This design was run with a modified .lib file in place of the original IHP SG13G2 PDK's. Gate delays, capacitances and power were changed (see the excerpt below), so these are not the results of the original IHP SG13G2. The PDK's .lef, .gds and wire RC files are unchanged.

File: src/rtl/f8_intc.sv
// f8_intc: 8-line interrupt controller driving the f8 core interrupt input.
// Define F8_INTC_LEVEL_EN to build level-mode support and the EDGE_SEL register.
module f8_intc #(
  parameter int          NUM_IRQ     = 8,
  parameter logic [15:0] VECTOR_BASE = 16'h0010
) (
  input  logic               clk,
  input  logic               reset,
  input  logic [NUM_IRQ-1:0] irq_in,
  input  logic [1:0]         reg_addr,
  input  logic [7:0]         reg_wdata,
  input  logic               reg_we,
  output logic [7:0]         reg_rdata,
  output logic               interrupt,
  output logic [15:0]        int_vector,
  input  logic               int_ack,
  output logic               int_active
);

  typedef enum logic [1:0] {IDLE, REQ, SERVICE} state_t;

  state_t state, state_nx;

  logic [NUM_IRQ-1:0] s1, s2, s3;
  logic [NUM_IRQ-1:0] enable, pending, pending_nx;
  logic [NUM_IRQ-1:0] req, edge_det, w1c, ack_clr;
  logic [7:0]         en8, pend8, esel8;
  logic [2:0]         idx, idx_nx, win;
  logic [15:0]        vec_nx;
  logic               gie, gie_nx;
  logic               irq_nx, act_nx;
  logic               any, ack, ctrl_wr;

`ifdef F8_INTC_LEVEL_EN
  logic [NUM_IRQ-1:0] edge_sel;
`endif

  assign ctrl_wr  = reg_we && (reg_addr == 2'd3);
  assign ack      = (state == REQ) && int_ack;
  assign edge_det = s2 & ~s3;
  assign w1c      = (reg_we && reg_addr == 2'd1)
                  ? reg_wdata[NUM_IRQ-1:0] : '0;
  assign req      = pending & enable;
  assign any      = |req;

  always_comb begin
    en8   = '0;
    pend8 = '0;
    esel8 = '0;
    en8[NUM_IRQ-1:0]   = enable;
    pend8[NUM_IRQ-1:0] = pending;
`ifdef F8_INTC_LEVEL_EN
    esel8[NUM_IRQ-1:0] = edge_sel;
`endif
  end

  // Lowest index wins
  always_comb begin
    win = '0;
    for (int i = NUM_IRQ - 1; i >= 0; i--)
      if (req[i]) win = 3'(i);
  end

  always_comb begin
    ack_clr = '0;
    for (int i = 0; i < NUM_IRQ; i++)
      ack_clr[i] = ack && (idx == 3'(i));
  end

  // A new edge beats any clear landing in the same cycle
  always_comb begin
    pending_nx = edge_det | (pending & ~(w1c | ack_clr));
`ifdef F8_INTC_LEVEL_EN
    pending_nx = (pending_nx & edge_sel) | (s2 & ~edge_sel);
`endif
  end

  always_comb begin
    state_nx = state;
    irq_nx   = interrupt;
    act_nx   = int_active;
    vec_nx   = int_vector;
    idx_nx   = idx;
    gie_nx   = gie;
    if (ctrl_wr) gie_nx = reg_wdata[7];
    unique case (state)
      IDLE: begin
        if (gie && any) begin
          state_nx = REQ;
          irq_nx   = 1'b1;
          idx_nx   = win;
          vec_nx   = VECTOR_BASE + {11'b0, win, 2'b00};
        end
      end
      REQ: begin
        if (int_ack) begin
          state_nx = SERVICE;
          irq_nx   = 1'b0;
          act_nx   = 1'b1;
          gie_nx   = 1'b0;
        end else if (!gie || !en8[idx]) begin
          state_nx = IDLE;
          irq_nx   = 1'b0;
        end
      end
      SERVICE: begin
        if (ctrl_wr && reg_wdata[0]) begin
          state_nx = IDLE;
          act_nx   = 1'b0;
        end
      end
      default: begin
        state_nx = IDLE;
        irq_nx   = 1'b0;
        act_nx   = 1'b0;
      end
    endcase
  end

  always_ff @(posedge clk) begin
    if (reset) begin
      state      <= IDLE;
      s1         <= '0;
      s2         <= '0;
      s3         <= '0;
      enable     <= '0;
      pending    <= '0;
      gie        <= 1'b0;
      idx        <= '0;
      interrupt  <= 1'b0;
      int_active <= 1'b0;
      int_vector <= '0;
    end else begin
      state      <= state_nx;
      s1         <= irq_in;
      s2         <= s1;
      s3         <= s2;
      pending    <= pending_nx;
      gie        <= gie_nx;
      idx        <= idx_nx;
      interrupt  <= irq_nx;
      int_active <= act_nx;
      int_vector <= vec_nx;
      if (reg_we && reg_addr == 2'd0)
        enable <= reg_wdata[NUM_IRQ-1:0];
    end
  end

`ifdef F8_INTC_LEVEL_EN
  always_ff @(posedge clk) begin
    if (reset)
      edge_sel <= '0;
    else if (reg_we && reg_addr == 2'd2)
      edge_sel <= reg_wdata[NUM_IRQ-1:0];
  end
`endif

  always_comb begin
    reg_rdata = '0;
    unique case (reg_addr)
      2'd0: reg_rdata = en8;
      2'd1: reg_rdata = pend8;
      2'd2: reg_rdata = esel8;
      2'd3: reg_rdata = {gie, int_active, 3'b000, idx};
      default: reg_rdata = '0;
    endcase
  end

endmodule

File: config.mk
export PLATFORM = ihp-sg13g2
export DESIGN_NAME = f8_intc
export DESIGN_NICKNAME = d
export VERILOG_FILES = /design/src/rtl/f8_intc.sv
export SDC_FILE = /design/constraint.sdc
export NUM_CORES = 1
export LEC_CHECK = 0
export BUFFER_PORTS_ARGS = -buffer_cell sg13g2_buf_1
export CAP_MARGIN = 10
export CORE_ASPECT_RATIO = 1.2
export CORE_UTILIZATION = 30
export DETAILED_ROUTE_END_ITERATION = 6
export HOLD_SLACK_MARGIN = 0.02
export LIB_FILES = /design/modified/sg13g2_stdcell_typ_1p20V_25C.lib
export PLACE_DENSITY = 0.5
export SLEW_MARGIN = 10
export SYNTH_ARGS = -nofsm -noshare
export SYNTH_HDL_FRONTEND = slang
export SYNTH_SLANG_ARGS = --single-unit
export TNS_END_PERCENT = 10
File: constraint.sdc
create_clock -name clk -period 0.9 [get_ports clk]
set_input_delay 0.18 -clock clk [delete_from_list [all_inputs] [get_ports clk]]
set_output_delay 0.18 -clock clk [all_outputs]
set_load 0.01 [all_outputs]
File: ihp-sg13g2_excerpts/config.mk
# Excerpt of ihp-sg13g2/config.mk
# A value set with ?= is a default, which the design's own settings replace.
export DONT_USE_CELLS += \
sg13g2_lgcp_1 \
sg13g2_sighold \
sg13g2_slgcp_1 \
sg13g2_dfrbp_2
export MIN_ROUTING_LAYER    ?= Metal2
export MAX_ROUTING_LAYER    ?= Metal5
File: ihp-sg13g2_excerpts/tech.lef
# Excerpt of ihp-sg13g2/lef/sg13g2_tech.lef
LAYER Metal1
  TYPE ROUTING ;
  DIRECTION HORIZONTAL ;
  PITCH 0.42 ;
  WIDTH 0.16 ;
END Metal1
LAYER Metal2
  TYPE ROUTING ;
  DIRECTION VERTICAL ;
  PITCH 0.48 ;
  WIDTH 0.20 ;
END Metal2
LAYER Metal3
  TYPE ROUTING ;
  DIRECTION HORIZONTAL ;
  PITCH 0.42 ;
  WIDTH 0.20 ;
END Metal3
LAYER Metal4
  TYPE ROUTING ;
  DIRECTION VERTICAL ;
  PITCH 0.48 ;
  WIDTH 0.20 ;
END Metal4
LAYER Metal5
  TYPE ROUTING ;
  DIRECTION HORIZONTAL ;
  PITCH 0.42 ;
  WIDTH 0.20 ;
END Metal5
# Excerpt of ihp-sg13g2/lef/sg13g2_stdcell.lef
SITE CoreSite
  CLASS CORE ;
  SIZE 0.48 BY 3.78 ;
END CoreSite
File: ihp-sg13g2_excerpts/setRC.tcl
# Excerpt of ihp-sg13g2/setRC.tcl
# Resistance in kohm and capacitance in pF, per um of wire. Final timing uses extracted values instead.
set_layer_rc -layer Metal2 -resistance 2.53519E-03 -capacitance 1.69121E-04
set_layer_rc -layer Metal3 -resistance 1.54329E-03 -capacitance 1.82832E-04
set_layer_rc -layer Metal4 -resistance 6.31424E-04 -capacitance 1.66454E-04
set_layer_rc -layer Metal5 -resistance 6.84051E-04 -capacitance 8.57431E-05
set_wire_rc -signal -resistance 2.07259E-03 -capacitance 1.73072E-04
set_wire_rc -clock -resistance 2.48603E-03 -capacitance 1.44812E-04
File: ihp-sg13g2_excerpts/modified/cells.lib
/* Modified .lib (not the original IHP SG13G2 values) */
/* An excerpt, not the whole library; the values are the modified ones that the flow read. It holds,
   for a selection of cell families, the type with the most instances after synthesis of run 1. It
   also covers part of the worst setup path after synthesis of run 1. Some of that path's arcs have
   their delay table, with only the index points near the path's slews and loads. Where several
   tables fit an arc's edges, the slowest sets its delay; tables that set no delay on this path are
   left out. The other tables are samples, cut to their first index points. Everything else is left
   out. */
/* /design/modified/sg13g2_stdcell_typ_1p20V_25C.lib (modified) */
library (sg13g2_stdcell_typ_1p20V_25C) {
  delay_model : table_lookup;
  capacitive_load_unit (1,pf);
  leakage_power_unit : "1pW";
  time_unit : "1ns";
  voltage_unit : "1V";
  nom_voltage : 1.2;
  power_lut_template (POWER_7x7ds1) {
    variable_1 : input_transition_time;
    variable_2 : total_output_net_capacitance;
  }
  lu_table_template (TIMING_DELAY_7x7ds1) {
    variable_1 : input_net_transition;
    variable_2 : total_output_net_capacitance;
  }
  power_lut_template (passive_POWER_7x1ds1) {
    variable_1 : input_transition_time;
  }
  cell (sg13g2_a21oi_1) {
    area : 9.072;
    cell_leakage_power : 88.1473;
    pin (Y) {
      direction : "output";
      function : "!((A1*A2)+B1)";
      internal_power () {
        related_pin : "B1";
        rise_power (POWER_7x7ds1) {
          index_1 ("0.0186, 0.0966");
          index_2 ("0.001, 0.0234, 0.039");
          values ( \
            "0.00255754, 0.00306783, 0.00302076", \
            "0.00248975, 0.00278401, 0.00283879" \
          );
        }
      }
    }
    pin (A1) {
      direction : "input";
      capacitance : 0.00274267;
    }
    pin (A2) {
      direction : "input";
      capacitance : 0.00277504;
    }
    pin (B1) {
      direction : "input";
      capacitance : 0.00261924;
    }
  }
  cell (sg13g2_a221oi_1) {
    area : 14.5152;
    pin (Y) {
      direction : "output";
      function : "!((A1*A2)+(B1*B2)+C1)";
      timing () {
        related_pin : "B1";
        timing_sense : negative_unate;
        timing_type : combinational;
        when : "(A1 * !A2 * B2 * !C1)";
        cell_rise (TIMING_DELAY_7x7ds1) {
          index_1 ("0.0186, 0.0966, 0.174");
          index_2 ("0.001, 0.0234, 0.039");
          values ( \
            "0.0591701, 0.183664, 0.268948", \
            "0.0757051, 0.202089, 0.287743", \
            "0.0877833, 0.218189, 0.304058" \
          );
        }
      }
    }
    pin (A1) {
      direction : "input";
      capacitance : 0.00269956;
    }
    pin (A2) {
      direction : "input";
      capacitance : 0.00273225;
    }
    pin (B1) {
      direction : "input";
      capacitance : 0.00266132;
    }
    pin (B2) {
      direction : "input";
      capacitance : 0.00274874;
    }
    pin (C1) {
      direction : "input";
      capacitance : 0.00259887;
    }
  }
  cell (sg13g2_and2_1) {
    area : 9.072;
    cell_leakage_power : 71.5572;
    pin (X) {
      direction : "output";
      function : "(A*B)";
      timing () {
        related_pin : "A";
        timing_sense : positive_unate;
        timing_type : combinational;
        cell_rise (TIMING_DELAY_7x7ds1) {
          index_1 ("0.0186, 0.0966, 0.174");
          index_2 ("0.001, 0.0234, 0.039");
          values ( \
            "0.0437563, 0.0891541, 0.117998", \
            "0.0650016, 0.111042, 0.139836", \
            "0.0789433, 0.125529, 0.154472" \
          );
        }
      }
    }
    pin (A) {
      direction : "input";
      capacitance : 0.00213575;
    }
    pin (B) {
      direction : "input";
      capacitance : 0.00213034;
    }
  }
  cell (sg13g2_buf_1) {
    area : 7.2576;
    cell_leakage_power : 98.1821;
    pin (X) {
      direction : "output";
      function : "A";
    }
    pin (A) {
      direction : "input";
      capacitance : 0.0026708;
    }
  }
  cell (sg13g2_buf_16) {
    area : 45.36;
    pin (X) {
      direction : "output";
      function : "A";
      timing () {
        related_pin : "A";
        timing_sense : positive_unate;
        timing_type : combinational;
        cell_fall (TIMING_DELAY_7x7ds1) {
          index_1 ("0.0186, 0.0966, 0.174");
          index_2 ("0.001, 0.3744");
          values ( \
            "0.0492359, 0.101057", \
            "0.0781225, 0.130953", \
            "0.0973019, 0.151725" \
          );
        }
      }
    }
    pin (A) {
      direction : "input";
      capacitance : 0.0201189;
    }
  }
  cell (sg13g2_dfrbpq_1) {
    area : 48.9888;
    cell_leakage_power : 336.941;
    pin (Q) {
      direction : "output";
      function : "IQ";
      timing () {
        related_pin : "CLK";
        timing_sense : non_unate;
        timing_type : rising_edge;
        cell_fall (TIMING_DELAY_7x7ds1) {
          index_1 ("0.0186, 0.0966");
          index_2 ("0.0234, 0.039");
          values ( \
            "0.186115, 0.216921", \
            "0.219699, 0.250627" \
          );
        }
      }
    }
    pin (CLK) {
      direction : "input";
      capacitance : 0.00337901;
      internal_power () {
        rise_power (passive_POWER_7x1ds1) {
          index_1 ("0.0186, 0.0966");
          values ( \
            "0.0148027, 0.0142851" \
          );
        }
      }
    }
    pin (D) {
      direction : "input";
      capacitance : 0.00173194;
    }
    pin (RESET_B) {
      direction : "input";
      capacitance : 0.00620573;
    }
    ff (IQ,IQN) {
      clear : "RESET_B'";
      clocked_on : "CLK";
      next_state : "D";
    }
  }
  cell (sg13g2_inv_1) {
    area : 5.4432;
    cell_leakage_power : 42.2121;
    pin (Y) {
      direction : "output";
      function : "!(A)";
      timing () {
        related_pin : "A";
        timing_sense : negative_unate;
        timing_type : combinational;
        cell_rise (TIMING_DELAY_7x7ds1) {
          index_1 ("0.0186, 0.0966, 0.174");
          index_2 ("0.001, 0.0234");
          values ( \
            "0.0125445, 0.0517871", \
            "0.0242984, 0.0777012", \
            "0.0301702, 0.0982283" \
          );
        }
      }
    }
    pin (A) {
      direction : "input";
      capacitance : 0.00263805;
    }
  }
  cell (sg13g2_mux2_1) {
    area : 18.144;
    cell_leakage_power : 216.778;
    pin (X) {
      direction : "output";
      function : "(!S*A0)+(S*A1)";
    }
    pin (A0) {
      direction : "input";
      capacitance : 0.00311422;
    }
    pin (A1) {
      direction : "input";
      capacitance : 0.00323076;
    }
    pin (S) {
      direction : "input";
      capacitance : 0.00565635;
    }
  }
  cell (sg13g2_mux4_1) {
    area : 38.1024;
    pin (X) {
      direction : "output";
      function : "(A0*(!S0*!S1))+(A1*(S0*!S1))+(A2*(!S0*S1))+(A3*(S0*S1))";
      timing () {
        related_pin : "S0";
        timing_sense : negative_unate;
        timing_type : combinational;
        when : "(A2 * !A3 * S1)";
        cell_rise (TIMING_DELAY_7x7ds1) {
          index_1 ("0.0186, 0.0966, 0.174");
          index_2 ("0.001, 0.0234");
          values ( \
            "0.184568, 0.269222", \
            "0.223734, 0.30873", \
            "0.250149, 0.334712" \
          );
        }
      }
    }
    pin (A0) {
      direction : "input";
      capacitance : 0.00311629;
    }
    pin (A1) {
      direction : "input";
      capacitance : 0.00309091;
    }
    pin (A2) {
      direction : "input";
      capacitance : 0.00311478;
    }
    pin (A3) {
      direction : "input";
      capacitance : 0.00318395;
    }
    pin (S0) {
      direction : "input";
      capacitance : 0.00923863;
    }
    pin (S1) {
      direction : "input";
      capacitance : 0.00562022;
    }
  }
  cell (sg13g2_nand2_1) {
    area : 7.2576;
    cell_leakage_power : 56.8719;
    pin (Y) {
      direction : "output";
      function : "!(A*B)";
      internal_power () {
        related_pin : "B";
        rise_power (POWER_7x7ds1) {
          index_1 ("0.0186, 0.0966");
          index_2 ("0.001, 0.0234");
          values ( \
            "0.0038363, 0.00412646", \
            "0.00353628, 0.00385874" \
          );
        }
      }
    }
    pin (A) {
      direction : "input";
      capacitance : 0.00256848;
    }
    pin (B) {
      direction : "input";
      capacitance : 0.00265053;
    }
  }
  cell (sg13g2_nand4_1) {
    area : 10.8864;
    pin (Y) {
      direction : "output";
      function : "!(A*B*C*D)";
      timing () {
        related_pin : "D";
        timing_sense : negative_unate;
        timing_type : combinational;
        cell_fall (TIMING_DELAY_7x7ds1) {
          index_1 ("0.0186, 0.0966");
          index_2 ("0.001, 0.0234");
          values ( \
            "0.066365, 0.208712", \
            "0.0870352, 0.231988" \
          );
        }
      }
    }
    pin (A) {
      direction : "input";
      capacitance : 0.00255522;
    }
    pin (B) {
      direction : "input";
      capacitance : 0.0026792;
    }
    pin (C) {
      direction : "input";
      capacitance : 0.00269587;
    }
    pin (D) {
      direction : "input";
      capacitance : 0.00266941;
    }
  }
  cell (sg13g2_nor2b_1) {
    area : 9.072;
    cell_leakage_power : 100.299;
    pin (Y) {
      direction : "output";
      function : "!(A+!B_N)";
      timing () {
        related_pin : "A";
        timing_sense : negative_unate;
        timing_type : combinational;
        cell_rise (TIMING_DELAY_7x7ds1) {
          index_1 ("0.0186, 0.0966, 0.174");
          index_2 ("0.001, 0.0234");
          values ( \
            "0.0363817, 0.173131", \
            "0.0600017, 0.209461", \
            "0.0727348, 0.243906" \
          );
        }
      }
    }
    pin (A) {
      direction : "input";
      capacitance : 0.00347894;
    }
    pin (B_N) {
      direction : "input";
      capacitance : 0.00269646;
    }
  }
  cell (sg13g2_o21ai_1) {
    area : 9.072;
    cell_leakage_power : 73.4512;
    pin (Y) {
      direction : "output";
      function : "!((A1+A2)*B1)";
      timing () {
        related_pin : "A1";
        timing_sense : negative_unate;
        timing_type : combinational;
        cell_rise (TIMING_DELAY_7x7ds1) {
          index_1 ("0.0186, 0.0966");
          index_2 ("0.001, 0.0234");
          values ( \
            "0.0528048, 0.176665", \
            "0.0753252, 0.202265" \
          );
        }
      }
    }
    pin (A1) {
      direction : "input";
      capacitance : 0.00343898;
    }
    pin (A2) {
      direction : "input";
      capacitance : 0.00340741;
    }
    pin (B1) {
      direction : "input";
      capacitance : 0.00327382;
    }
  }
  cell (sg13g2_or2_2) {
    area : 10.8864;
    cell_leakage_power : 126.089;
    pin (X) {
      direction : "output";
      function : "(A+B)";
      timing () {
        related_pin : "A";
        timing_sense : positive_unate;
        timing_type : combinational;
        cell_rise (TIMING_DELAY_7x7ds1) {
          index_1 ("0.0186, 0.0966");
          index_2 ("0.001, 0.0468");
          values ( \
            "0.0599197, 0.124368", \
            "0.0973098, 0.16245" \
          );
        }
      }
    }
    pin (A) {
      direction : "input";
      capacitance : 0.00257889;
    }
    pin (B) {
      direction : "input";
      capacitance : 0.00239781;
    }
  }
  cell (sg13g2_tiehi) {
    area : 7.2576;
    cell_leakage_power : 31.9364;
    pin (L_HI) {
      direction : "output";
      function : "1";
    }
  }
}
The following results are with the modified .lib, not the original.
# Use of the excerpt's cells after synthesis of run 1
# synth_cells_by_type
cell_type,count,total_area_um2
dfrbpq_1,49,2400.5
nand2_1,38,275.8
a21oi_1,28,254.0
nor2b_1,25,226.8
buf_1,20,145.2
o21ai_1,10,90.7
inv_1,8,43.5
mux2_1,5,90.7
a221oi_1,4,58.1
nand4_1,4,43.5
and2_1,3,27.2
mux4_1,2,76.2
buf_16,1,45.4
or2_2,1,10.9
tiehi,1,7.3
types not in the excerpt (11),49,475.0
total,248,4270.7

# Worst setup path after synthesis of run 1, arc by arc
# No wires, ideal clock.
# synth_launch
kind,reg-to-reg
launch_clock_arrival_ns,0.0000
# synth_path_arcs
cell_type,arc,edge_in_out,input_transition_ns,load_pF,arc_delay_ns
dfrbpq_1,CLK -> Q,rise -> fall,0.0000,0.0298,0.1907
buf_16,A -> X,fall -> fall,0.0869,0.0301,0.0786
mux4_1,S0 -> X,fall -> rise,0.0186,0.0032,0.1928
mux2_1,A0 -> X,rise -> rise,0.0378,0.0028,0.0965
nand4_1,D -> Y,rise -> fall,0.0334,0.0054,0.0984
a221oi_1,B1 -> Y,fall -> rise,0.0803,0.0017,0.0763
# synth_capture
arrival_time_ns,0.7332
t_required_ns,0.7862
path_slack_ns,0.0529

The following results are with the modified .lib, not the original.
==> out/summary.txt, run 1 <==
Run status: completed
Clock root cell: buf_4
Tcrit/Tclk final: 98.50%
Final Power: 5.528 mW
Total number of vias: 1844
F_max: 1.128 GHz
TAP cells: 0
Wirelength per Cell: 22.27 µm
CP arrival: 710 ps
Data required, critical path: 720 ps
Max-slew headroom: 92.76%
I/O pin count: 48
Minimum clock period: 886.5 ps
Layout area overhead: 21.16%
Pin count of the biggest net entering global routing: 9
CTS Buf Count: 9
Syn Inst Count: 248
Post-route Metal2 wirelength: 4329 µm
Hold_ws: 128.7 ps
Sw frac: 12.98%
Fin worst setup slack: 13.48 ps
First-pass GRT wire length: 12510 µm
Nets: 380
Flop pwr share: 73.9%
Final Setup Violations: 0
Hold Violations, Final: 0
Net Switching: 0.7177 mW
Mapped cell area: 4271 µm²
CP Cell Sequence: buf_8 -> mux2_2 -> a22oi_1 -> inv_1 -> buf_2
Sequential fraction of the synthesis area: 56.21%
Number of port buffers: 35
Crit path max fanout: 7
Yosys reg bits: 49
HPWL after DPL: 6437 µm
Clock power frac: 21.0%
Overall Global Routing Usage: 4.808%
CORE AREA: 13940 µm²
Critical path endpoint category: output port
Die height: 165.7 µm
Pre-antenna DRT Iters: 4
Initial antenna violation count: 0
RSZ-0062 raised after global routing: yes
LEAKAGE: 315.8 nW
Via density: 5.080
DRC Markers: 0
Die W: 143.9 µm
Leading cell type in the layout, fill and taps excluded: buf_1
Crit Path Category: register to output port
Post-Syn Area per Cell: 17.22 µm²
Worst-path clk slew: 40 ps
Clock Skew: 3.447 ps
Total Die Area: 23850 µm²
Predominant post-synthesis flop cell: dfrbpq_1
Routability-driven placement congestion ratio: 0.4858
Worst reg2reg path depth: 4
Initial Utilization: 30.64%
Max-fanout violation count: 0
Setup TNS Final: 0 ps
HP Class: input port to register
Combinational power share: 5.1%
Worst R2R End: interrupt$_SDFFE_PP0P_
Max VDD drop: 0.008291 V
Internal: 4.810 mW
Crit path buf inv count: 3
Routed WL: 8085 µm
Final slew viol count: 0
Number of global-route vias before repair: 1865
CP max stage cell: dfrbpq_2
Bufs on Longest Clock Path: 2
H-tree level count: 3
Share of cells above drive strength 1: 7.713%
Final instance area: 5175 µm²
Commonest non-fill, non-tap cells in the layout: buf_1 (57), tiehi (49), dfrbpq_1 (45)
CTS tree: built
Metal3 wire len: 3343 µm
CP peak stage delay: 190 ps
Worst-margin pin slew: 181.6 ps
YS warnings: 1
Max-cap violations: 0
Worst setup SP type: register
GRT overflow: 0
CP delay by family, top: flip-flops
Row count: 34
Crit path launch: idx[1]$_SDFFE_PP0P_
Setup WS pre-CTS: 53.96 ps
Crit path depth: 5
Pwr Density: 1068 nW/µm²
Reg2Reg Launch Point: idx[1]$_SDFFE_PP0P_
Ant diodes: 0
Critical Path End: reg_rdata[1]
Clock sink count: 49
Post-placement cell area: 4955 µm²
Metal4 WL post-DR: 412 µm
ANT nets after route: 0
Worst-Skew Late Latency: 180 ps
Setup slack, reg-to-reg: 70 ps
Synth cell types: 26
Detailed Route Iter0 Violations: 162
-- registers in the layout (all words and copies together) (netlist names) --
register    count
s2              8
state           2
gie             1
idx             3
s3              8
int_active      1
pend8           8
interrupt       1
en8             8
int_vector      1
s1              8
-- per-layer routing --
metal	vias up	part of all wire [%]	global-route usage [%]
Metal5	-	0	0
Metal4	0	5.1	0.1108
Metal3	42	41	7.041
Metal2	767	54	12.56
Metal1	1035	-	-
-- power by group through the flow --
stage                     Sequential, mW  Clock (mW)  Combinational (mW)
after floorplan                     4.12           0               0.202
after global placement              4.13           0               0.275
after detailed placement            4.13           0               0.277
after CTS                           4.08        1.21               0.278
after global routing                4.09        1.29               0.314
final                               4.09        1.16               0.281
-- how the worst min path moves through the flow --
stage	from	endpoint	depth (start not counted)
2_1_floorplan	s1[0]$_SDFF_PP0_	s2[0]$_SDFF_PP0_	1
3_3_place_gp	s1[4]$_SDFF_PP0_	s2[4]$_SDFF_PP0_	1
3_5_place_dp	s1[5]$_SDFF_PP0_	s2[5]$_SDFF_PP0_	1
6_report	irq_in[4]	s1[4]$_SDFF_PP0_	2
4_1_cts	irq_in[4]	s1[4]$_SDFF_PP0_	2
5_1_grt	irq_in[0]	s1[0]$_SDFF_PP0_	2
-- cells in the mapped netlist, types with 2 or more instances --
| library cell | instances | area (µm²) |
|---|---|---|
| nand2b_1 | 22 | 199.6 |
| nor2_1 | 6 | 43.55 |
| dfrbpq_1 | 49 | 2400 |
| a22oi_1 | 11 | 119.3 |
| inv_1 | 8 | 43.55 |
| nor3_1 | 2 | 18.14 |
| a221oi_1 | 4 | 58.06 |
| nand3_1 | 2 | 18.14 |
| mux2_1 | 5 | 90.72 |
| and2_1 | 3 | 27.22 |
| nor2b_1 | 25 | 226.8 |
| o21ai_1 | 10 | 90.72 |
| mux4_1 | 2 | 76.20 |
| buf_1 | 20 | 145.2 |
| nand2_1 | 38 | 275.8 |
| nand4_1 | 4 | 43.55 |
| a21oi_1 | 28 | 254.0 |
-- what timing repair did --
action                                  4_1_cts  5_1_grt
endpoints found under the setup margin        2        4
hold buffers                                  0        0
pin swaps                                     0        2
setup buffers                                 0        0
gates resized for setup                       5        3
-- through the flow --
stage,std cells,util (%)
detailed placement,347,35.54
global route,363,37.12
CTS,363,37.08
finish,363,37.12
global placement,347,35.54
floorplan,307,-
-- cell families after synthesis --
logic type | after synthesis | synth area share, %
muxes | 8 | 4.376
buffers and inverters | 29 | 5.481
AOI/OAI and AO/OA | 53 | 12.23
DFF | 49 | 56.21
other | 2 | 0.3399
and+or+nand+nor | 107 | 21.37
-- final cells by class --
cell class	instances	area, µm²
clock buffers	16	194.1
tie cells	61	442.7
fillers	941	8767
multi-input cells	168	1622
inverters	8	43.55
flip-flops and latches	49	2408
repair buffers	61	464.5
Note: power is estimated with default switching activity, not from simulation.
==> run 2: changes to the inputs <==
SETUP_SLACK_MARGIN = 0.02   (was default)
The following results are with the modified .lib, not the original.
==> out/summary.txt, run 2 (same netlist as run 1, synthesis figures left out) <==
Run status: completed
Clock sink count: 49 (unchanged)
Worst-Skew Late Latency: 180 ps (about the same)
F_max: 1.143 GHz (+1.3%)
Hold Violations, Final: 0 (unchanged)
Hold endpoint: s1[4]$_SDFF_PP0_
Clock Skew: 4.153 ps (+0.7062 ps)
Pwr Density: 1063 nW/µm² (-0.49%)
Number of port buffers: 35 (unchanged)
Number of global-route vias before repair: 1865 (unchanged)
Crit path max fanout: 3 (-4)
First-pass GRT wire length: 12510 µm (unchanged)
Post-placement cell area: 4955 µm² (unchanged)
Nets: 382 (+0.53%)
Max-slew headroom: 92.96% (+0.21 points)
Clock root cell: buf_4
CTS Buf Count: 9 (unchanged)
I/O pin count: 48 (unchanged)
Initial Utilization: 30.64% (unchanged)
Ant diodes: 0 (unchanged)
CTS tree: built
Commonest non-fill, non-tap cells in the layout: buf_1 (56), tiehi (49), dfrbpq_1 (42)
CP arrival: 690 ps (-20 ps)
Routability-driven placement congestion ratio: 0.4858 (unchanged)
Row count: 34 (unchanged)
LEAKAGE: 315.3 nW (-0.15%)
Bufs on Longest Clock Path: 2 (unchanged)
H-tree level count: 3 (unchanged)
Worst R2R End: interrupt$_SDFFE_PP0P_
TAP cells: 0 (unchanged)
Die height: 165.7 µm (unchanged)
GRT overflow: 0 (unchanged)
Final Setup Violations: 0 (unchanged)
Reg2Reg Launch Point: idx[1]$_SDFFE_PP0P_
Total Die Area: 23850 µm² (unchanged)
Hold Buf Count CTS: 0 (unchanged)
Die W: 143.9 µm (unchanged)
Max-cap violations: 0 (unchanged)
Layout area overhead: 21.84%
Worst reg2reg path depth: 4 (unchanged)
Setup slack, reg-to-reg: 70 ps (about the same)
WHS Path Cells: 2 (unchanged)
Final instance area: 5204 µm² (+0.56%)
Final core occ: 37.32% (+0.21 points)
Tcrit/Tclk final: 97.22% (-1.3 points)
DRC Markers: 0 (unchanged)
Share of cells above drive strength 1: 9.589% (+1.9 points)
Multi-input gate area: 1626 µm² (+0.22%)
Worst setup SP type: register
Routed WL: 8121 µm (+0.45%)
Register Area: 2413 µm² (+0.23%)
# fillers: 941 (unchanged)
Final slew viol count: 0 (unchanged)
Crit Path Category: register to output port
Final Power: 5.531 mW (about the same)
HP Class: input port to register
ANT nets after route: 0 (unchanged)
Max-fanout violation count: 0 (unchanged)
Via density: 5.088 (+0.15%)
RSZ-0062 raised after global routing: yes
Pre-antenna DRT Iters: 4 (unchanged)
Overall Global Routing Usage: 4.808% (unchanged)
Wirelength per Cell: 22.25 µm (-0.11%)
Minimum clock period: 874.9 ps (-11.58 ps)
Hold_ws: 129.3 ps (+0.5490 ps)
Total number of vias: 1857 (+0.70%)
CORE AREA: 13940 µm² (unchanged)
Worst-path clk slew: 40 ps (about the same)
Pin count of the biggest net entering global routing: 9 (unchanged)
Hold_sp: irq_in[4]
Max VDD drop: 0.008291 V (about the same)
Detailed Route Iter0 Violations: 141 (-13%)
Leading cell type in the layout, fill and taps excluded: buf_1
Data required, critical path: 720 ps (about the same)
HPWL after DPL: 6437 µm (unchanged)
Worst-margin pin slew: 176.4 ps (-5.191 ps)
Critical path endpoint category: output port
Initial antenna violation count: 0 (unchanged)
==> run 2: cell count changes in the layout (fill, tap and decap cells not counted), sizes merged <==
cell  previous run  this run
buf             77        79
==> run 2: layer usage <==
layer	global-route usage, %	wire length [µm]
Metal2	12.56	4467
Metal4	0.1108	344
Metal5	0	18
Metal3	7.041	3291
==> run 2: worst max-delay path, stage by stage (launching register included) <==
cell	delay, ps
dfrbpq_2	190
buf_8	70
mux2_2	130
a22oi_1	40
inv_1	20
buf_2	60
==> run 2: area by class of cell <==
class	instances	area share, %
timing repair buffer	63	9.310
sequential	49	46.37
inverter	8	0.8368
clock buffer	16	3.731
tie	61	8.508
multi-input combinational	168	31.24
==> run 2: what timing repair did <==
action / 4_1_cts / 5_1_grt
gates cloned: 0 / 0
endpoints found under the hold margin: 0 / 0
setup endpoints to repair: 3 / 9
gates resized for setup: 6 / 9
setup buffers: 0 / 2
pin swaps: 0 / 5
==> run 2: per-stage QoR <==
step / setup WS (ps) / setup TNS (ps) / std cells
6_report: 25.06 / 0 / 365
5_1_grt: -14.99 / -14.99 / 365
4_1_cts: 3.671 / 0 / 363
3_5_place_dp: 53.96 / 0 / 347
3_3_place_gp: 51.00 / 0 / 347
2_1_floorplan: 52.92 / 0 / 307
==> run 2: worst max path at each step <==
| stage | startpoint | cells past startpoint | endpoint |
|---|---|---|---|
| floorplan | idx[1]$_SDFFE_PP0P_ | 5 | interrupt$_SDFFE_PP0P_ |
| global placement | idx[2]$_SDFFE_PP0P_ | 4 | interrupt$_SDFFE_PP0P_ |
| detailed placement | reg_addr[1] | 6 | reg_rdata[7] |
| CTS | idx[1]$_SDFFE_PP0P_ | 5 | reg_rdata[1] |
| global route | idx[1]$_SDFFE_PP0P_ | 5 | reg_rdata[1] |
| finish | idx[1]$_SDFFE_PP0P_ | 5 | reg_rdata[1] |
==> run 2: power by group <==
part / internal, mW / total, mW / switching (mW)
logic: 0.139 / 0.283 / 0.143
clock network: 0.612 / 1.16 / 0.545
registers: 4.06 / 4.09 / 0.0284
total: 4.81 / 5.53 / 0.717
